Note: the PDK is modified. The flow below ran on ASAP7 with modified .lib files, in which the cells' delays, pin capacitances and power were randomly rescaled. The results are therefore not those of the original ASAP7. The other PDK files (.lef, .gds, wire RC) are unchanged.

`src/rtl/vga_pkg.sv`:
```
// Shared VGA timing constants and the raster vector carried from the fetch stage
// to the display stage.
package vga_pkg;

  localparam int VGA_H_ACTIVE = 640;
  localparam int VGA_H_FP     = 16;
  localparam int VGA_H_SYNC   = 96;
  localparam int VGA_H_BP     = 48;
  localparam int VGA_V_ACTIVE = 480;
  localparam int VGA_V_FP     = 10;
  localparam int VGA_V_SYNC   = 2;
  localparam int VGA_V_BP     = 33;

  // Coordinate field width inside raster_t; covers totals up to 4096.
  localparam int RW = 12;

  typedef struct packed {
    logic          active;
    logic          hsync;
    logic          vsync;
    logic [RW-1:0] h;
    logic [RW-1:0] v;
    logic          line;
    logic          frame;
  } raster_t;

  localparam raster_t RASTER_IDLE = '0;

endpackage

```
`src/rtl/vga_timing_gen_delay_line.sv`:
```
// Enable-gated register chain with an async-reset idle value; DEPTH=0 is a wire.
module vga_delay_line #(
  parameter int  DEPTH = 2,
  parameter type T     = logic,
  parameter T    IDLE  = '0
) (
  input  logic clk_25,
  input  logic rst_n,
  input  logic en,
  input  T     d,
  output T     q
);

  generate
    if (DEPTH == 0) begin : g_wire
      logic unused_ctl;
      assign unused_ctl = &{1'b0, clk_25, rst_n, en};
      assign q = d;
    end else begin : g_reg
      T stage [DEPTH];

      always_ff @(posedge clk_25 or negedge rst_n) begin
        if (!rst_n) begin
          for (int i = 0; i < DEPTH; i++) stage[i] <= IDLE;
        end else if (en) begin
          stage[0] <= d;
          for (int i = 1; i < DEPTH; i++) stage[i] <= stage[i-1];
        end
      end

      assign q = stage[DEPTH-1];
    end
  endgenerate

endmodule

```
`src/rtl/vga_timing_gen.sv`:
```
// Raster timing generator: look-ahead fetch stage plus a display stage delayed
// by LOOKAHEAD enabled cycles so returned pixel data lines up with sync/blank.
module vga_timing_gen
  import vga_pkg::*;
#(
  parameter int H_ACTIVE  = VGA_H_ACTIVE,
  parameter int H_FP      = VGA_H_FP,
  parameter int H_SYNC    = VGA_H_SYNC,
  parameter int H_BP      = VGA_H_BP,
  parameter int V_ACTIVE  = VGA_V_ACTIVE,
  parameter int V_FP      = VGA_V_FP,
  parameter int V_SYNC    = VGA_V_SYNC,
  parameter int V_BP      = VGA_V_BP,
  parameter bit HSYNC_POL = 1'b0,
  parameter bit VSYNC_POL = 1'b0,
  parameter int LOOKAHEAD = 2,
  localparam int H_TOTAL  = H_ACTIVE + H_FP + H_SYNC + H_BP,
  localparam int V_TOTAL  = V_ACTIVE + V_FP + V_SYNC + V_BP,
  localparam int CW       = $clog2((H_TOTAL > V_TOTAL) ? H_TOTAL : V_TOTAL)
) (
  input  logic          clk_25,
  input  logic          rst_n,
  input  logic          en,
  output logic          fetch_valid,
  output logic [CW-1:0] fetch_x,
  output logic [CW-1:0] fetch_y,
  output logic          vga_hsync,
  output logic          vga_vsync,
  output logic          sync_b,
  output logic          sync_blank,
  output logic [CW-1:0] hs,
  output logic [CW-1:0] vs,
  output logic          line_start,
  output logic          frame_start
);

  logic [CW-1:0] hcnt, vcnt;
  int            h_i, v_i;
  raster_t       nxt, fetch_r, disp;

  // Compare in int so a sync window ending exactly at 2**CW cannot wrap.
  assign h_i = int'(hcnt);
  assign v_i = int'(vcnt);

  always_comb begin
    nxt        = RASTER_IDLE;
    nxt.active = (h_i < H_ACTIVE) && (v_i < V_ACTIVE);
    nxt.hsync  = (h_i >= H_ACTIVE + H_FP) && (h_i < H_ACTIVE + H_FP + H_SYNC);
    nxt.vsync  = (v_i >= V_ACTIVE + V_FP) && (v_i < V_ACTIVE + V_FP + V_SYNC);
    nxt.h      = RW'(hcnt);
    nxt.v      = RW'(vcnt);
    nxt.line   = (hcnt == '0);
    nxt.frame  = (hcnt == '0) && (vcnt == '0);
  end

  always_ff @(posedge clk_25 or negedge rst_n) begin
    if (!rst_n) begin
      hcnt    <= '0;
      vcnt    <= '0;
      fetch_r <= RASTER_IDLE;
    end else if (en) begin
      fetch_r <= nxt;
      if (h_i == H_TOTAL - 1) begin
        hcnt <= '0;
        vcnt <= (v_i == V_TOTAL - 1) ? '0 : vcnt + 1'b1;
      end else begin
        hcnt <= hcnt + 1'b1;
      end
    end
  end

  vga_delay_line #(
    .DEPTH (LOOKAHEAD),
    .T     (raster_t),
    .IDLE  (RASTER_IDLE)
  ) u_dly (
    .clk_25 (clk_25),
    .rst_n  (rst_n),
    .en     (en),
    .d      (fetch_r),
    .q      (disp)
  );

  assign fetch_valid = fetch_r.active;
  assign fetch_x     = fetch_r.h[CW-1:0];
  assign fetch_y     = fetch_r.v[CW-1:0];

  // Idle vector carries hsync/vsync deasserted, so reset drives the inactive level.
  assign vga_hsync   = disp.hsync ^ ~HSYNC_POL;
  assign vga_vsync   = disp.vsync ^ ~VSYNC_POL;
  assign sync_b      = vga_hsync & vga_vsync;
  assign sync_blank  = ~disp.active;
  assign hs          = disp.h[CW-1:0];
  assign vs          = disp.v[CW-1:0];
  assign line_start  = disp.line;
  assign frame_start = disp.frame;

  logic unused_bits;
  assign unused_bits = &{1'b0, fetch_r.h, fetch_r.v, disp.h, disp.v};

endmodule

```
`config.mk`:
```
export PLATFORM = asap7
export DESIGN_NAME = vga_timing_gen
export DESIGN_NICKNAME = d
export VERILOG_FILES = /design/src/rtl/vga_pkg.sv /design/src/rtl/vga_timing_gen_delay_line.sv /design/src/rtl/vga_timing_gen.sv
export SDC_FILE = /design/constraint.sdc
export NUM_CORES = 1
export LEC_CHECK = 0
export ABC_AREA = 1
export BUFFER_PORTS_ARGS = -buffer_cell BUFx4_ASAP7_75t_R
export CAP_MARGIN = 20
export CORE_ASPECT_RATIO = 0.7
export CORE_MARGIN = 3
export CORE_UTILIZATION = 56
export CORNER = WC
export CTS_CLUSTER_DIAMETER = 25
export DETAILED_ROUTE_END_ITERATION = 10
export MAX_ROUTING_LAYER = M5
export PLACE_DENSITY_LB_ADDON = 0.08
export RECOVER_POWER = 100
export SLEW_MARGIN = 20
export SYNTH_ARGS = -nofsm -noshare
export SYNTH_HDL_FRONTEND = slang
export SYNTH_SLANG_ARGS = --single-unit
export TNS_END_PERCENT = 100
export WC_NLDM_LIB_FILES = /design/modified/asap7sc7p5t_AO_RVT_SS_nldm_211120.lib /design/modified/asap7sc7p5t_INVBUF_RVT_SS_nldm_220122.lib /design/modified/asap7sc7p5t_OA_RVT_SS_nldm_211120.lib /design/modified/asap7sc7p5t_SIMPLE_RVT_SS_nldm_211120.lib /design/modified/asap7sc7p5t_SEQ_RVT_SS_nldm_220123.lib
```
`constraint.sdc`:
```
# times in ps, capacitances in fF
create_clock -name clk_25 -period 250 [get_ports clk_25]
set_input_delay 12.5 -clock clk_25 [delete_from_list [all_inputs] [get_ports clk_25]]
set_output_delay 12.5 -clock clk_25 [all_outputs]
set_load 10 [all_outputs]
```
`asap7_excerpts/config.mk`:
```
# From asap7/config.mk (excerpt)
# A value set with ?= is a default, which the design's own settings replace.
export DONT_USE_CELLS          = *x1p*_ASAP7* *xp*_ASAP7*
export DONT_USE_CELLS          += SDF* ICG*
export IO_PLACER_H             ?= M4
export IO_PLACER_V             ?= M5
export PLACE_DENSITY ?= 0.60
export MIN_ROUTING_LAYER       ?= M2
export MIN_CLK_ROUTING_LAYER   ?= M4
export MAX_ROUTING_LAYER       ?= M7
```
`asap7_excerpts/tech.lef`:
```
# From asap7/lef/asap7_tech_1x_201209.lef (excerpt)
LAYER M1
  TYPE ROUTING ;
  DIRECTION VERTICAL ;
  PITCH 0.036 ;
  WIDTH 0.018 ;
END M1
LAYER M2
  TYPE ROUTING ;
  DIRECTION HORIZONTAL ;
  WIDTH 0.018 ;
  PITCH 0.045 0.036 ;
END M2
LAYER M3
  TYPE ROUTING ;
  DIRECTION VERTICAL ;
  PITCH 0.036 ;
  WIDTH 0.018 ;
END M3
LAYER M4
  TYPE ROUTING ;
  DIRECTION HORIZONTAL ;
  PITCH 0.048 ;
  WIDTH 0.024 ;
END M4
LAYER M5
  TYPE ROUTING ;
  DIRECTION VERTICAL ;
  PITCH 0.048 ;
  WIDTH 0.024 ;
END M5
LAYER M6
  TYPE ROUTING ;
  DIRECTION HORIZONTAL ;
  PITCH 0.064 ;
  WIDTH 0.032 ;
END M6
LAYER M7
  TYPE ROUTING ;
  DIRECTION VERTICAL ;
  PITCH 0.064 ;
  WIDTH 0.032 ;
  TYPE ROUTING ;
  DIRECTION VERTICAL ;
END M7
# From asap7/lef/asap7sc7p5t_28_R_1x_220121a.lef (excerpt)
SITE asap7sc7p5t
  CLASS CORE ;
  SIZE 0.054 BY 0.270 ;
END asap7sc7p5t
```
`asap7_excerpts/setRC.tcl`:
```
# From asap7/setRC.tcl (excerpt)
# Resistance in kohm and capacitance in fF, per um of wire. Final timing uses extracted values instead.
set_layer_rc -layer M2 -resistance 4.62311E-02 -capacitance 1.84542E-01
set_layer_rc -layer M3 -resistance 3.63251E-02 -capacitance 1.53955E-01
set_layer_rc -layer M4 -resistance 2.03083E-02 -capacitance 1.89434E-01
set_layer_rc -layer M5 -resistance 1.93005E-02 -capacitance 1.71593E-01
set_layer_rc -layer M6 -resistance 1.18619E-02 -capacitance 1.76146E-01
set_layer_rc -layer M7 -resistance 1.25311E-02 -capacitance 1.47030E-01
set_wire_rc -signal -resistance 3.23151E-02 -capacitance 1.73323E-01
set_wire_rc -clock -resistance 5.13971E-02 -capacitance 1.44549E-01
```
`asap7_excerpts/modified/cells.lib`:
```
/* modified .lib (not the original values) */
/* Excerpt of the modified library that the flow read. It holds, for a selection of cell families,
   the type with the most total area after synthesis of the first run. It also covers part of the
   worst setup path after layout of the first run. Some of that path's arcs have their delay table,
   with only the index points near the path's slews and loads. Further tables are examples, with
   their first few index points only. All files have the units and conditions of the first. Other
   cells, attributes and tables are omitted. */
/* /design/modified/asap7sc7p5t_AO_RVT_SS_nldm_211120.lib (modified) */
library (asap7sc7p5t_AO_RVT_SS_nldm_211120) {
  delay_model : table_lookup;
  capacitive_load_unit (1,ff);
  leakage_power_unit : "1pW";
  time_unit : "1ps";
  voltage_unit : "1V";
  nom_voltage : 0.63;
  lu_table_template (delay_template_7x7_x1) {
    variable_1 : input_net_transition;
    variable_2 : total_output_net_capacitance;
  }
  power_lut_template (power_template_7x7_x1) {
    variable_1 : input_transition_time;
    variable_2 : total_output_net_capacitance;
  }
  cell (AO21x1_ASAP7_75t_R) {
    area : 0.08748;
    leakage_power () {
      value : 1930.64;
    }
    pin (Y) {
      direction : output;
      function : "(A1 * A2) + (B)";
      timing () {
        related_pin : "A2";
        timing_sense : positive_unate;
        timing_type : combinational;
        cell_rise (delay_template_7x7_x1) {
          index_1 ("80, 160");
          index_2 ("0.72, 1.44, 2.88");
          values ( \
            "29.6203, 33.3691, 40.2284", \
            "37.2019, 41.0685, 47.9655" \
          );
        }
      }
      internal_power () {
        related_pin : "B";
        when : "(!A1 * !A2)";
        rise_power (power_template_7x7_x1) {
          index_1 ("5, 10");
          index_2 ("0.72, 1.44, 2.88");
          values ( \
            "0.0693566, 0.0716318, 0.0733706", \
            "0.0673476, 0.0697108, 0.0716139" \
          );
        }
      }
    }
    pin (A1) {
      direction : input;
      capacitance : 0.601972;
    }
    pin (A2) {
      direction : input;
      capacitance : 0.618055;
    }
    pin (B) {
      direction : input;
      capacitance : 0.619095;
    }
  }
}
/* /design/modified/asap7sc7p5t_INVBUF_RVT_SS_nldm_220122.lib (modified) */
library (asap7sc7p5t_INVBUF_RVT_SS_nldm_211120) {
  lu_table_template (delay_template_7x7_x1) {
    variable_1 : input_net_transition;
    variable_2 : total_output_net_capacitance;
  }
  cell (BUFx2_ASAP7_75t_R) {
    area : 0.0729;
    leakage_power () {
      value : 3300.33;
    }
    pin (Y) {
      direction : output;
      function : "A";
      timing () {
        related_pin : "A";
        timing_sense : positive_unate;
        timing_type : combinational;
        cell_fall (delay_template_7x7_x1) {
          index_1 ("5, 10");
          index_2 ("1.44, 2.88, 5.76, 11.52, 23.04");
          values ( \
            "17.4448, 20.3725, 25.3492, 34.4601, 52.1614", \
            "18.4856, 21.4039, 26.3877, 35.5078, 53.2082" \
          );
        }
      }
    }
    pin (A) {
      direction : input;
      capacitance : 0.582475;
    }
  }
  cell (BUFx3_ASAP7_75t_R) {
    area : 0.08748;
    pin (Y) {
      direction : output;
      function : "A";
      timing () {
        related_pin : "A";
        timing_sense : positive_unate;
        timing_type : combinational;
        cell_rise (delay_template_7x7_x1) {
          index_1 ("80, 160, 320");
          index_2 ("11.52, 23.04, 46.08, 92.16");
          values ( \
            "42.2479, 57.8443, 88.9346, 151.017", \
            "51.0938, 66.7743, 97.7275, 159.823", \
            "63.4234, 78.9289, 109.974, 172.386" \
          );
        }
      }
    }
    pin (A) {
      direction : input;
      capacitance : 0.675863;
    }
  }
  cell (INVx1_ASAP7_75t_R) {
    area : 0.04374;
    leakage_power () {
      value : 869.804;
    }
    pin (Y) {
      direction : output;
      function : "!A";
      timing () {
        related_pin : "A";
        timing_sense : negative_unate;
        timing_type : combinational;
        cell_rise (delay_template_7x7_x1) {
          index_1 ("20, 40, 80");
          index_2 ("11.52, 23.04");
          values ( \
            "72.6577, 135.98", \
            "79.1349, 142.226", \
            "92.2978, 155.19" \
          );
        }
      }
    }
    pin (A) {
      direction : input;
      capacitance : 0.572978;
    }
  }
}
/* /design/modified/asap7sc7p5t_OA_RVT_SS_nldm_211120.lib (modified) */
library (asap7sc7p5t_OA_RVT_SS_nldm_211120) {
  lu_table_template (delay_template_7x7_x1) {
    variable_1 : input_net_transition;
    variable_2 : total_output_net_capacitance;
  }
  cell (OA21x2_ASAP7_75t_R) {
    area : 0.10206;
    leakage_power () {
      value : 3069.69;
    }
    pin (Y) {
      direction : output;
      function : "(A1 * B) + (A2 * B)";
      timing () {
        related_pin : "A1";
        timing_sense : positive_unate;
        timing_type : combinational;
        cell_rise (delay_template_7x7_x1) {
          index_1 ("5, 10");
          index_2 ("1.44, 2.88");
          values ( \
            "29.2914, 34.9195", \
            "30.7765, 36.4124" \
          );
        }
      }
    }
    pin (A1) {
      direction : input;
      capacitance : 0.615606;
    }
    pin (A2) {
      direction : input;
      capacitance : 0.651509;
    }
    pin (B) {
      direction : input;
      capacitance : 0.63793;
    }
  }
}
/* /design/modified/asap7sc7p5t_SIMPLE_RVT_SS_nldm_211120.lib (modified) */
library (asap7sc7p5t_SIMPLE_RVT_SS_nldm_211120) {
  lu_table_template (delay_template_7x7_x1) {
    variable_1 : input_net_transition;
    variable_2 : total_output_net_capacitance;
  }
  power_lut_template (power_template_7x7_x1) {
    variable_1 : input_transition_time;
    variable_2 : total_output_net_capacitance;
  }
  cell (AND2x2_ASAP7_75t_R) {
    area : 0.08748;
    leakage_power () {
      value : 2732.74;
    }
    pin (Y) {
      direction : output;
      function : "(A * B)";
      timing () {
        related_pin : "A";
        timing_sense : positive_unate;
        timing_type : combinational;
        cell_rise (delay_template_7x7_x1) {
          index_1 ("5, 10");
          index_2 ("1.44, 2.88, 5.76");
          values ( \
            "26.6317, 31.9717, 41.3769", \
            "27.9737, 33.3111, 42.7229" \
          );
        }
      }
    }
    pin (A) {
      direction : input;
      capacitance : 0.554895;
    }
    pin (B) {
      direction : input;
      capacitance : 0.608081;
    }
  }
  cell (NAND2x1_ASAP7_75t_R) {
    area : 0.08748;
    leakage_power () {
      value : 1795.02;
    }
    pin (Y) {
      direction : output;
      function : "(!A) + (!B)";
      timing () {
        related_pin : "A";
        timing_sense : negative_unate;
        timing_type : combinational;
        cell_rise (delay_template_7x7_x1) {
          index_1 ("5, 10");
          index_2 ("0.72, 1.44, 2.88");
          values ( \
            "7.5481, 9.9415, 14.6274", \
            "8.3772, 10.7912, 15.4965" \
          );
        }
      }
    }
    pin (A) {
      direction : input;
      capacitance : 0.832409;
    }
    pin (B) {
      direction : input;
      capacitance : 0.832;
    }
  }
  cell (NOR2x1_ASAP7_75t_R) {
    area : 0.08748;
    leakage_power () {
      value : 2488.66;
    }
    pin (Y) {
      direction : output;
      function : "(!A * !B)";
      timing () {
        related_pin : "A";
        timing_sense : negative_unate;
        timing_type : combinational;
        cell_rise (delay_template_7x7_x1) {
          index_1 ("5, 10");
          index_2 ("0.72, 1.44");
          values ( \
            "7.53014, 10.0412", \
            "8.41147, 10.9412" \
          );
        }
      }
      internal_power () {
        related_pin : "B";
        rise_power (power_template_7x7_x1) {
          index_1 ("5, 10, 20");
          index_2 ("0.72, 1.44");
          values ( \
            "0.186226, 0.188936", \
            "0.181232, 0.184484", \
            "0.177205, 0.179849" \
          );
        }
      }
    }
    pin (A) {
      direction : input;
      capacitance : 0.987215;
    }
    pin (B) {
      direction : input;
      capacitance : 1.00344;
    }
  }
  cell (OR3x1_ASAP7_75t_R) {
    area : 0.08748;
    leakage_power () {
      value : 1237.79;
    }
    pin (Y) {
      direction : output;
      function : "(A) + (B) + (C)";
      timing () {
        related_pin : "A";
        timing_sense : positive_unate;
        timing_type : combinational;
        cell_rise (delay_template_7x7_x1) {
          index_1 ("5, 10");
          index_2 ("0.72, 1.44, 2.88");
          values ( \
            "13.8606, 17.3719, 24.1005", \
            "15.1171, 18.6458, 25.406" \
          );
        }
      }
    }
    pin (A) {
      direction : input;
      capacitance : 0.488769;
    }
    pin (B) {
      direction : input;
      capacitance : 0.454704;
    }
    pin (C) {
      direction : input;
      capacitance : 0.455167;
    }
  }
  cell (TIEHIx1_ASAP7_75t_R) {
    area : 0.04374;
    leakage_power () {
      value : 1.55736;
    }
    pin (H) {
      direction : output;
      function : "1";
    }
  }
  cell (XOR2x2_ASAP7_75t_R) {
    area : 0.16038;
    leakage_power () {
      value : 2962.38;
    }
    pin (Y) {
      direction : output;
      function : "(A * !B) + (!A * B)";
      timing () {
        related_pin : "A";
        timing_sense : positive_unate;
        timing_type : combinational;
        when : "!B";
        cell_rise (delay_template_7x7_x1) {
          index_1 ("5, 10");
          index_2 ("1.44, 2.88");
          values ( \
            "16.1983, 19.1923", \
            "16.9125, 19.9002" \
          );
        }
      }
    }
    pin (A) {
      direction : input;
      capacitance : 0.89809;
    }
    pin (B) {
      direction : input;
      capacitance : 0.955225;
    }
  }
}
/* /design/modified/asap7sc7p5t_SEQ_RVT_SS_nldm_220123.lib (modified) */
library (asap7sc7p5t_SEQ_RVT_SS_nldm_220123) {
  lu_table_template (delay_template_7x7) {
    variable_1 : input_net_transition;
    variable_2 : total_output_net_capacitance;
  }
  power_lut_template (passive_power_template_7x1) {
    variable_1 : input_transition_time;
  }
  cell (DFFASRHQNx1_ASAP7_75t_R) {
    area : 0.37908;
    leakage_power () {
      value : 6647.29;
    }
    pin (QN) {
      direction : output;
      function : "IQN";
      timing () {
        related_pin : "CLK";
        timing_sense : non_unate;
        timing_type : rising_edge;
        cell_rise (delay_template_7x7) {
          index_1 ("5, 10");
          index_2 ("0.72, 1.44");
          values ( \
            "61.083, 67.6689", \
            "62.575, 69.1729" \
          );
        }
      }
    }
    pin (CLK) {
      direction : input;
      capacitance : 0.507759;
      internal_power () {
        when : "(!D * !RESETN * !SETN * !QN)";
        rise_power (passive_power_template_7x1) {
          index_1 ("5, 10");
          values ( \
            "0.17406, 0.172771" \
          );
        }
      }
    }
    pin (D) {
      direction : input;
      capacitance : 0.617539;
    }
    pin (RESETN) {
      direction : input;
      capacitance : 0.823709;
    }
    pin (SETN) {
      direction : input;
      capacitance : 1.2009;
    }
    ff (IQN,IQNN) {
      clear : "!SETN";
      clocked_on : "CLK";
      next_state : "!D";
      preset : "!RESETN";
    }
  }
}
```
# results with the modified .lib
Yosys cells after proc, flatten, opt, wreduce, memory -nomap -nowiden
Index checks and enable logic that the tools add are counted.
{ "totals": {"ramBits": 0, "regBits": 95, "latch_bits": 0, "wordCells": 46, "romBits": 0, "n_memories": 0} }
{ "classes": {"eq_ne": 2, "mux": 2, "n_bitwise": 4, "n_mul": 0, "order_cmp": 6, "shifts": 0, "n_div": 0, "addsub": 2, "reduce_logical": 7} }
{ "op_table": {"columns": ["cell", "count"], "rows": [
  ["adder 10 x 1 -> 10 bit, second input constant", 2],
  ["zero test 10 bit", 2],
  ["less-than comparator 10 bit, second input constant", 2],
  ["less-than comparator 10 x 9 -> 1 bit, second input constant", 2],
  ["two-way mux 10 bit", 2],
  ["equality test 10 bit, second input constant", 1],
  ["equality test 10 x 9 -> 1 bit, second input constant", 1],
  [">= comparator 10 bit, second input constant", 1],
  [">= comparator 10 x 9 -> 1 bit, second input constant", 1],
  ["logical AND 1 bit", 4],
  ["NOT 1 bit", 3],
  ["AND reduction 2 bit", 1],
  ["bitwise AND 1 bit", 1]
]} }

Logic depth before layout (Yosys ltp)
Gate-level depths: netlist of the first run.
{ "logic_depth": {"depth_word": 2, "ltp_mapped": 8} }

Cells and area by module
Synthesis of the first run repeated with hierarchy kept, for this count alone.
{ "unflattened": {"cells_unflattened": 622, "area_unflattened_um2": 84.345} }
{ "modules_own_cells": {"columns": ["mod", "instances", "seq_area_each_um2", "area_per_inst_um2", "cells_per_inst"], "rows": [
  ["vga_delay_line", 1, 21.987, 43.128, 333],
  ["vga_timing_gen", 1, 17.059, 41.218, 289]
]} }

Worst setup path before layout of the first run
Ideal clock, no wire load.
{ "synth_path": {"kind": "flip-flop to flip-flop", "from": "register vcnt[5]", "to": "register vcnt[9]", "path_slack_ps": 18.6, "setup_time_ps": 26.5, "synth_period_minus_slack_ps": 231.4, "path_stages_with_launch": 8, "t_arrival_ps": 205.0, "cell_sequence": "DFFASRHQNx1 > INVx1 > NOR3x1 > NAND2x1 > NOR2x1 > INVx2 > NOR2x1 > NOR2x1"} }
{ "synth_via": {"elab_chain_len": 2} }
{ "synth_rtl": {"columns": ["item", "line", "rtl"], "rows": [
  ["start, declared", "vga_timing_gen.sv:37", "logic [CW-1:0] hcnt, vcnt;"],
  ["start signal, assigned", "vga_timing_gen.sv:65", "vcnt <= (v_i == V_TOTAL - 1) ? '0 : vcnt + 1'b1;"],
  ["adder 10 x 1 -> 10 bit or equality test 10 bit (tied branches)", "vga_timing_gen.sv:65", null],
  ["two-way mux 10 bit (*)", "vga_timing_gen.sv:65", null]
]} }
Mark *: on every way between the ends. The rest lies on a longest branch, timed or not.
A chain may end at the register's enable or synchronous reset.

Worst setup path in the final report of the first run
{ "layout_path": {"from": "input en", "to": "register u_dly.g_reg.stage (netlist bit u_dly.q[2])"} }
{ "layout_rtl": {"columns": ["item", "line", "rtl"], "rows": [
  ["start, declared", "vga_timing_gen.sv:23", "input logic en,"],
  ["end, declared", "vga_timing_gen_delay_line.sv:20", "T stage [DEPTH];"]
]} }
No word-level cell between the ends.

Cells and area after synthesis of the first run, for the excerpt's cell types
{ "synth_cell_usage": {"columns": ["cell", "count", "area_um2"], "rows": [
  ["DFFASRHQNx1", 95, 36.013],
  ["NOR2x1", 85, 7.436],
  ["AO21x1", 63, 5.511],
  ["NAND2x1", 41, 3.587],
  ["BUFx2", 44, 3.208],
  ["INVx1", 69, 3.018],
  ["XOR2x2", 10, 1.604],
  ["BUFx3", 9, 0.787],
  ["OA21x2", 5, 0.510],
  ["AND2x2", 5, 0.437],
  ["OR3x1", 5, 0.437],
  ["TIEHIx1", 1, 0.044],
  ["types not in the excerpt (15)", 54, 7.611],
  ["total", 486, 70.203]
]} }

Slew, load and delay along the final worst setup path of the first run
Loads are pin plus wire capacitance. Wire resistance can move a delay away from a plain table lookup.
{ "layout_path_start": {"kind": "input port to flip-flop", "port_arrival_ps": 12.5} }
{ "layout_arcs": {"columns": ["cell", "arc", "edge_in_out", "wire_delay_in_ps", "input_transition_ps", "fanout", "load_fF", "cell_delay_ps"], "rows": [
  ["BUFx2", "A to Y", "fall to fall", 0.1, 0.2, 1, 0.65, 14.8],
  ["BUFx2", "A to Y", "fall to fall", 0.0, 6.9, 13, 12.24, 34.6],
  ["INVx1", "A to Y", "fall to rise", 1.1, 46.2, 11, 13.50, 91.1],
  ["BUFx3", "A to Y", "rise to rise", 2.1, 177.2, 31, 28.12, 68.0],
  ["AO21x1", "A2 to Y", "rise to rise", 12.9, 104.3, 1, 0.66, 31.6]
]} }
{ "layout_capture": {"t_arrival_ps": 268.9, "required_ps": 283.8, "path_slack_ps": 14.9} }

# results with the modified .lib
==> results of run 1 <==
-- layout by cell type, fill, tap and decap left out, drive strengths merged --
cell       instances
DFFASRHQN         95
TIEHI             95
NOR2              89
BUF               82
INV               76
AO21              63
NAND2             45
NAND3             13
AOI21             10
XOR2              10
NOR3               7
AND2               7
OA21               5
OR3                5
OAI21              4
XNOR2              2
CKINVDC            1
-- worst max-delay path, delay by kind of cell --
kind / cells / cell delay, ps
compound gates: 1 / 32
buf+inv: 4 / 208
-- per-stage QoR --
stage                     worst slack (ps)  instance area, um^2    util
after global placement               25.66                78.09  0.6571
after CTS                            17.71                80.48  0.6772
after detailed placement             23.33                78.09  0.6571
after global routing                 6.333                78.83  0.6634
final                                14.89                78.83  0.6634
after floorplan                      18.57                74.31       -
-- layout make-up --
class | count | area [um^2] | share of cell area
multi-input cells | 260 | 26.16 | 0.3318
flip-flops and latches | 95 | 36.01 | 0.4568
inverters | 74 | 3.324 | 0.04217
well taps | 66 | 1.925 | 0.02441
tie cells | 95 | 4.155 | 0.05271
repair buffers | 70 | 5.161 | 0.06547
clock inverters | 3 | 0.5103 | 0.006473
clock buffers | 12 | 1.589 | 0.02016
-- power breakdown --
| part | switching [mW] | internal [mW] | leakage, nW |
|---|---|---|---|
| clock network | 0.131 | 0.0974 | 56.2 |
| logic | 0.223 | 0.0825 | 732 |
| registers | 0.0416 | 0.268 | 338 |
-- how the worst max path moves through the flow --
stage	cells after the start	endpoint	slack [ps]	from
after floorplan	7	vcnt[9]	19	vcnt[5]
after global placement	5	hcnt[8]	26	hcnt[6]
after detailed placement	5	hcnt[8]	23	hcnt[6]
after CTS	5	hcnt[8]	18	hcnt[6]
after global routing	7	vcnt[9]	6	hcnt[5]
final	5	u_dly.q[2]	15	en
-- repair_timing --
action	in CTS	in global routing
endpoints found under the hold margin	83	6
hold buffers	4	1
setup endpoints to repair	0	0
resized for setup	0	0
-- metal layers --
| metal | track usage | vias to the layer above | part of all wire |
|---|---|---|---|
| M6 | - | 0 | 0 |
| M3 | 0.08834 | 215 | 0.44 |
| M2 | 0.1280 | 2263 | 0.46 |
| M1 | - | 1578 | - |
| M5 | 0.008758 | 0 | 0.021 |
| M7 | - | - | 0 |
| M4 | 0.01538 | 36 | 0.080 |
-- logic make-up (layout without fill, tap and decap cells) --
group | Yosys count | after routing
compound gates | 82 | 82
simple gates | 166 | 166
xor+xnor | 12 | 12
flops | 95 | 95
other cells | 1 | 95
buf+inv | 130 | 159
-- registers in the layout, summed over array words and instances, names as in the netlist --
| register | flops |
|---|---|
| fetch_r | 4 |
| fetch_valid | 1 |
| fetch_x | 10 |
| fetch_y | 10 |
| hcnt | 10 |
| u_dly.g_reg.stage | 25 |
| u_dly.q | 25 |
| vcnt | 10 |
==> reports/qor.csv, run 1 <==
metric,value,unit
Adder-Cell Fraction of Synth Area,0,
iteration count of the initial detailed-routing pass,2,
Crit path arrival time,269,ps
Final TNS setup,0,ps
"Top FF cell, synth",DFFASRHQNx1,
Static Leakage,1127,nW
clock slew at reported path FFs,30,ps
Hold Path End,fetch_x[9],
Syn Inst Count,486,
CTS Sinks,95,
DIE WIDTH,19.38,um
deepest clock path buffer count,2,
Ys Warns,1,
Post-synth top cells,"DFFASRHQNx1 (95), NOR2x1 (85), INVx1 (69), AO21x1 (63), BUFx2 (44)",
# setup viols final,0,
Period minus WS final,235.1,ps
Initial Util,0.5907,
CP endpoint kind,register,
Skew-Pair Late Insertion Delay,60,ps
"count leader, synth",DFFASRHQNx1,
post-synthesis register bit count,95,
Slew Limit Fails,0,
total wire length,1.189,mm
GRT overflow,0,
Compound-Gate Fraction of Synth Area,0.1090,
DPL Wire Length,917.5,um
Hold Slack,2.458,ps
reported max-cap violation count,0,
"Distinct cells, synth",27,
hold_sp,en,
DRT iter0 DRCs,131,
placed cell count,655,
Worst Path Required,284,ps
Peak VDD IR,0.003656,V
Synth async-reset ratio,1.000,
worst hold stages,3,
"most used cell, CP",BUFx2,
DR vias/cell,6.062,
worst slew pin tran,301.1,ps
area grow syn2layout,12.29,%
first-pass GRT wire length,1.923,mm
final-stage net count,608,
"slowest stage delay, CP",91,ps
postcts setup bufs,0,
hold crit path type,in2reg,
fill count,687,
Antenna Nets Post-Route,0,
core area,118.8,um^2
Rel. slew slack,0.05918,
clock skew,4.732,ps
top cell type's share of synthesized area,0.5130,
Setup CP Type,in2reg,
FP Rows,33,
Num CTS Buffers,9,
pin count of the biggest net entering global routing,60,
xor/xnor share of the synthesized area,0.02741,
gpl congestion,0.5994,
M2 WL,549,um
"Seq/Total Area, Yosys",0.5130,
RSZ-0062 raised after global routing,no,
Ports,50,
reg2reg path depth,7,
die extent in y,15.37,um
power per cell area,10730,nW/um^2
M3 wire len,518,um
final std cells w/o fill,675,
"setup slack, reg-to-reg",16,ps
Worst Path Max Fanout,31,
Hold Fails Final Rpt,0,
post-synth top area cell,DFFASRHQNx1,
routed wire length per instance,1.761,um
Final period util,0.9404,
DRC errors left,0,
RR Endpoint,vcnt[9],
syn avg cell area,0.1445,um^2
slowest CP cell,INVx1,
cell area after synthesis,70.20,um^2
n_diodes,0,
Simple-Gate Fraction of Synth Area,0.2378,
vias in the first global route,3623,
via count,4092,
critical-path cell list,BUFx2 -> BUFx2 -> INVx1 -> BUFx3 -> AO21x1,
largest cells by area after synthesis,"DFFASRHQNx1 (51%), NOR2x1 (11%), AO21x1 (7.9%), NAND2x1 (5.1%), BUFx2 (4.6%)",
R2R Path Start,hcnt[5],
Buffers on Ports,49,
Detail Route M4 WL,95,um
CTS tree,done,
largest family of logic cells by synthesized area,simple AND/OR/NAND/NOR gates,
Final Power,0.8456,mW
H-tree depth,3,
crit path launch type,input pin,
share of layout cells above drive strength 1,0.1970,
Fmax achieved,4253,MHz
die area,297.8,um^2
Root Buffer,BUFx4,
gr usage total,0.06443,
outcome,finished clean,
(Power assumes the default switching activity.)
==> run 2: changes to the inputs <==
Settings changed: CORE_UTILIZATION 56 to 54.
Clock period 250 ps to 200 ps, I/O delays scaled along.
# results with the modified .lib
==> reports/qor.csv, run 2 (synthesis gave the netlist of run 1 again) <==
metric,value,unit,change
outcome,"finished, violations left",,
failing checks,negative setup slack,,
crit path launch type,register,,
CTS tree,done,,
Antenna Nets Post-Route,0,,unchanged
clock slew at reported path FFs,31,ps,about the same
DPL Wire Length,950.6,um,+3.6%
Slew Limit Fails,0,,unchanged
"Cell Area, Placed",82.17,um^2,+5.2%
RR Endpoint,vcnt[5],,
placed cell count,701,,+7.0%
worst hold stages,4,,+1
deepest clock path buffer count,2,,unchanged
clock skew,5.930,ps,+1.197 ps
gpl congestion,0.5620,,-6.2%
Worst Path Max Fanout,6,,-81%
FP Rows,34,,+3.0%
Root Buffer,BUFx4,,
CP endpoint kind,register,,
first-pass GRT wire length,2.095,mm,+8.9%
gr usage total,0.06847,,+0.004046
via count,4491,,+9.8%
CTS Sinks,95,,unchanged
Setup CP Type,reg2reg,,
Worst Path Required,236,ps,-47 ps
Hold Fails Final Rpt,0,,unchanged
R2R Path Start,hcnt[6],,
Final Util,0.7419,,+0.07850
share of layout cells above drive strength 1,0.3689,,+0.1719
# setup viols final,29,,+29
final std cells w/o fill,789,,+17%
Crit path arrival time,247,ps,-22 ps
DRT iter0 DRCs,77,,-41%
Place WS,-8.084,ps,-31.42 ps
Final period util,1.054,,
worst setup margin,-10.82,ps,-25.72 ps
die extent in y,15.54,um,+1.1%
Static Leakage,1731,nW,+54%
Period minus WS final,210.8,ps,
iteration count of the initial detailed-routing pass,3,,+1
DIE WIDTH,19.63,um,+1.3%
Rel. slew slack,0.4497,,+0.3905
Ports,50,,unchanged
Final TNS setup,-143.2,ps,-143.2 ps
Buffers on Ports,49,,unchanged
Fmax achieved,4743,MHz,
vias in the first global route,4033,,+11%
DRC errors left,0,,unchanged
final-stage net count,719,,+18%
area grow syn2layout,31.48,%,
reported max-cap violation count,0,,unchanged
Peak VDD IR,0.006049,V,+65%
Initial Util,0.5642,,-0.02651
critical path startpoint,hcnt[6],,
"setup slack, reg-to-reg",-11,ps,-27 ps
GRT overflow,0,,unchanged
fin area,92.31,um^2,+17%
reg2reg path depth,7,,unchanged
total wire length,1.333,mm,+12%
core area,124.4,um^2,+4.7%
die area,305.0,um^2,+2.4%
Skew-Pair Late Insertion Delay,62,ps,+2 ps
hold crit path type,in2reg,,
most frequent cells in the layout,"BUFx2 (113), DFFASRHQNx1 (95), TIEHIx1 (95), NOR2x1 (84), AO21x1 (63)",,
worst slew pin tran,176.1,ps,-125.0 ps
H-tree depth,3,,unchanged
DR vias/cell,5.692,,-6.1%
fill count,663,,-3.5%
Hold Slack,3.104,ps,+0.6456 ps
"commonest non-fill, non-tap cell in the layout",BUFx2,,
Final Power,1.247,mW,+47%
Hold Path End,u_dly.q[28],,
n_diodes,0,,unchanged
pin count of the biggest net entering global routing,56,,-6.7%
Num CTS Buffers,9,,unchanged
routed wire length per instance,1.689,um,-4.1%
power per cell area,13510,nW/um^2,+26%
hold_sp,en,,
RSZ-0062 raised after global routing,yes,,
-- run 2: changes by cell type in the layout (fill, tap and decap cells not counted), sizes merged --
cell,change
BUF,+109
CKINVDC,+2
INV,+1
-- run 2: critical path, stage by stage, from the launching register on --
cell         delay (ps)
DFFASRHQNx1          83
NAND2x1              19
INVx2                16
NAND3x1              18
NOR3x2               14
INVx5                18
NAND2x1               8
NAND2x1               9
-- run 2: metal layers --
metal	GRT usage	part of all wire	routed length, um	vias up
M3	0.09819	0.47	625	194
M6	-	0	0	0
M7	-	0	0	-
M2	0.1333	0.44	583	2459
M5	0.009633	0.017	23	0
M1	-	-	-	1800
M4	0.01469	0.075	100	38
-- run 2: worst max-delay path by stage --
stage	to	slack, ps	cells past startpoint
after floorplan	vcnt[0]	-19	7
after global placement	vcnt[9]	-4	7
after detailed placement	vcnt[9]	-8	7
after CTS	sync_b	-11	3
after global routing	vcnt[5]	-20	7
final	vcnt[5]	-11	7
-- run 2: cell type report --
cell class	instances	area (um^2)	area share
inverter	74	3.791	0.04107
clock buffer	10	1.356	0.01469
sequential	95	36.01	0.3901
clock inverter	6	1.210	0.01311
tap	68	1.983	0.02148
timing repair buffer	181	17.10	0.1853
tie	95	4.155	0.04502
multi-input combinational	260	26.70	0.2892
-- run 2: where the power goes --
part	internal (mW)	leakage [nW]	switching (mW)	total, mW
registers	0.335	338	0.0404	0.375
logic	0.226	1340	0.347	0.574
clock network	0.117	57.4	0.181	0.298
total	0.677	1730	0.568	1.25
-- run 2: repair_timing --
action	4_1_cts	5_1_grt
setup buffers	36	32
hold endpoints to repair	42	0
resized for setup	98	64
hold buffers	5	0
endpoints found under the setup margin	59	68
pin swaps	10	15
cloned	0	0
==> run 3: changes to the inputs <==
Settings changed: CORE_UTILIZATION 54 to 55, CTS_BUF_LIST set to BUFx2_ASAP7_75t_R.
# results with the modified .lib
==> reports/qor.csv, run 3 (synthesis gave the netlist of run 1 again) <==
metric,value,unit,change
outcome,"finished, violations left",,
failing checks,negative setup slack,,
"setup slack, reg-to-reg",-19,ps,-8 ps
Antenna Nets Post-Route,0,,unchanged
total wire length,1.470,mm,+10%
Final period util,1.099,,+0.04513
pin count of the biggest net entering global routing,39,,-30%
clock slew at reported path FFs,51,ps,+20 ps
first-pass GRT wire length,2.294,mm,+9.5%
via count,4921,,+9.6%
Worst Path Max Fanout,3,,-3
DPL Wire Length,983.6,um,+3.5%
iteration count of the initial detailed-routing pass,2,,-1
CP endpoint kind,primary output,,
DRT iter0 DRCs,72,,-6.5%
DRC errors left,0,,unchanged
DIE WIDTH,19.50,um,-0.63%
clock skew,8.956,ps,+3.027 ps
crit path launch type,register,,
Crit path arrival time,210,ps,-37 ps
worst setup margin,-19.85,ps,-9.025 ps
H-tree depth,3,,unchanged
final-stage net count,775,,+7.8%
Root Buffer,BUFx2,,
Final Power,1.245,mW,-0.20%
deepest clock path buffer count,2,,unchanged
DR vias/cell,5.831,,+2.4%
Rel. slew slack,0.4276,,-0.02217
power per cell area,12870,nW/um^2,-4.8%
gr usage total,0.07531,,+0.006836
Static Leakage,1944,nW,+12%
core area,123.4,um^2,-0.80%
reported max-cap violation count,0,,unchanged
# setup viols final,66,,+130%
Setup CP Type,reg2out,,
share of layout cells above drive strength 1,0.4278,,+0.05890
GRT overflow,0,,unchanged
Initial Util,0.5687,,+0.004534
most frequent cells in the layout,"BUFx2 (149), DFFASRHQNx1 (95), TIEHIx1 (95), NOR2x1 (83), AO21x1 (63)",,
"commonest non-fill, non-tap cell in the layout",BUFx2,,
fin area,96.74,um^2,+4.8%
Sw Ratio,0.4685,,+0.01301
fill count,595,,-10%
hold crit path type,in2async,,
Final TNS setup,-611.3,ps,-468.0 ps
Internal,0.6596,mW,-2.6%
Comb pwr share,0.517,,+0.057
Peak VDD IR,0.005527,V,-8.6%
gpl congestion,0.5730,,+2.0%
vias in the first global route,4426,,+9.7%
multi-input logic area,26.94,um^2,+0.93%
Final Util,0.7837,,+0.04187
n_diodes,0,,unchanged
Buffers on Ports,49,,unchanged
worst slew pin tran,183.2,ps,+7.095 ps
"Cell Area, Placed",82.33,um^2,+0.20%
CTS Sinks,95,,unchanged
FP Rows,34,,unchanged
Skew-Pair Late Insertion Delay,69,ps,+7 ps
Fmax achieved,4549,MHz,-4.1%
sequential cell area,36.01,um^2,unchanged
area grow syn2layout,37.80,%,
Ports,50,,unchanged
Worst Path Required,190,ps,-46 ps
sequential share of power,0.301,,about the same
Hold Slack,13.33,ps,+10.23 ps
die area,301.4,um^2,-1.2%
Switch Pwr,0.5831,mW,+2.7%
clock share of power,0.182,,-0.057
Num CTS Buffers,9,,unchanged
Slew Limit Fails,0,,unchanged
CTS tree,done,,
routed wire length per instance,1.742,um,+3.1%
Period minus WS final,219.8,ps,+9.025 ps
die extent in y,15.45,um,-0.56%
RSZ-0062 raised after global routing,yes,,
Hold Fails Final Rpt,0,,unchanged
[run 3: cell types whose count changed in the layout (fill, tap and decap cells not counted), sizes merged]
cell,change
BUF,+55
CKINVDC,-1
INV,+1
[run 3: power groups by stage]
| stage | Clock, mW | Combinational [mW] | Sequential (mW) |
|---|---|---|---|
| floorplan | 0 | 0.341 | 0.397 |
| global placement | 0 | 0.468 | 0.382 |
| detailed placement | 0 | 0.471 | 0.384 |
| CTS | 0.228 | 0.607 | 0.377 |
| global route | 0.242 | 0.672 | 0.379 |
| finish | 0.226 | 0.644 | 0.375 |
[run 3: worst paths after layout]
check,from,end,cells after the start
max,u_dly.q[27],sync_b,4
min,rst_n,u_dly.q[14],5
max reg2reg,hcnt[6],vcnt[5],7
min reg2reg,fetch_r[0],u_dly.g_reg.stage[29],1
max in group asynchronous,rst_n,fetch_x[7],6
min in group clk_25,en,fetch_x[6],6
[run 3: critical path: stages (launching register included)]
cell and delay (ps):
DFFASRHQNx1 78, BUFx3 22, NAND2x1 9, INVx2 10
BUFx6f 20
[run 3: area by class of cell]
| type | instances | area share |
|---|---|---|
| inverter | 74 | 0.04024 |
| multi-input combinational | 260 | 0.2785 |
| sequential | 95 | 0.3723 |
| clock inverter | 6 | 0.01100 |
| tap | 68 | 0.02050 |
| timing repair buffer | 237 | 0.2277 |
| clock buffer | 9 | 0.006782 |
| tie | 95 | 0.04295 |
[run 3: routing by layer]
layer | part of all wire | track usage | wire length [um] | up-vias
M5 | 0.013 | 0.009567 | 19 | 0
M4 | 0.10 | 0.01685 | 147 | 40
M7 | 0 | - | 0 | -
M1 | - | - | - | 1910
M3 | 0.48 | 0.1105 | 711 | 291
M6 | 0 | - | 0 | 0
M2 | 0.40 | 0.1437 | 592 | 2680
[run 3: what timing repair did]
item,in CTS,in global routing
endpoints found under the hold margin,123,0
resized for setup,192,34
endpoints found under the setup margin,67,75
setup buffers,89,39
pin swaps,31,25
hold buffers,8,0
[run 3: metrics by stage]
stage	setup WS (ps)	std cells
final	-19.85	844
after floorplan	-19.03	580
after global routing	-31.81	844
after detailed placement	-7.966	703
after CTS	-22.56	815
after global placement	-7.731	703
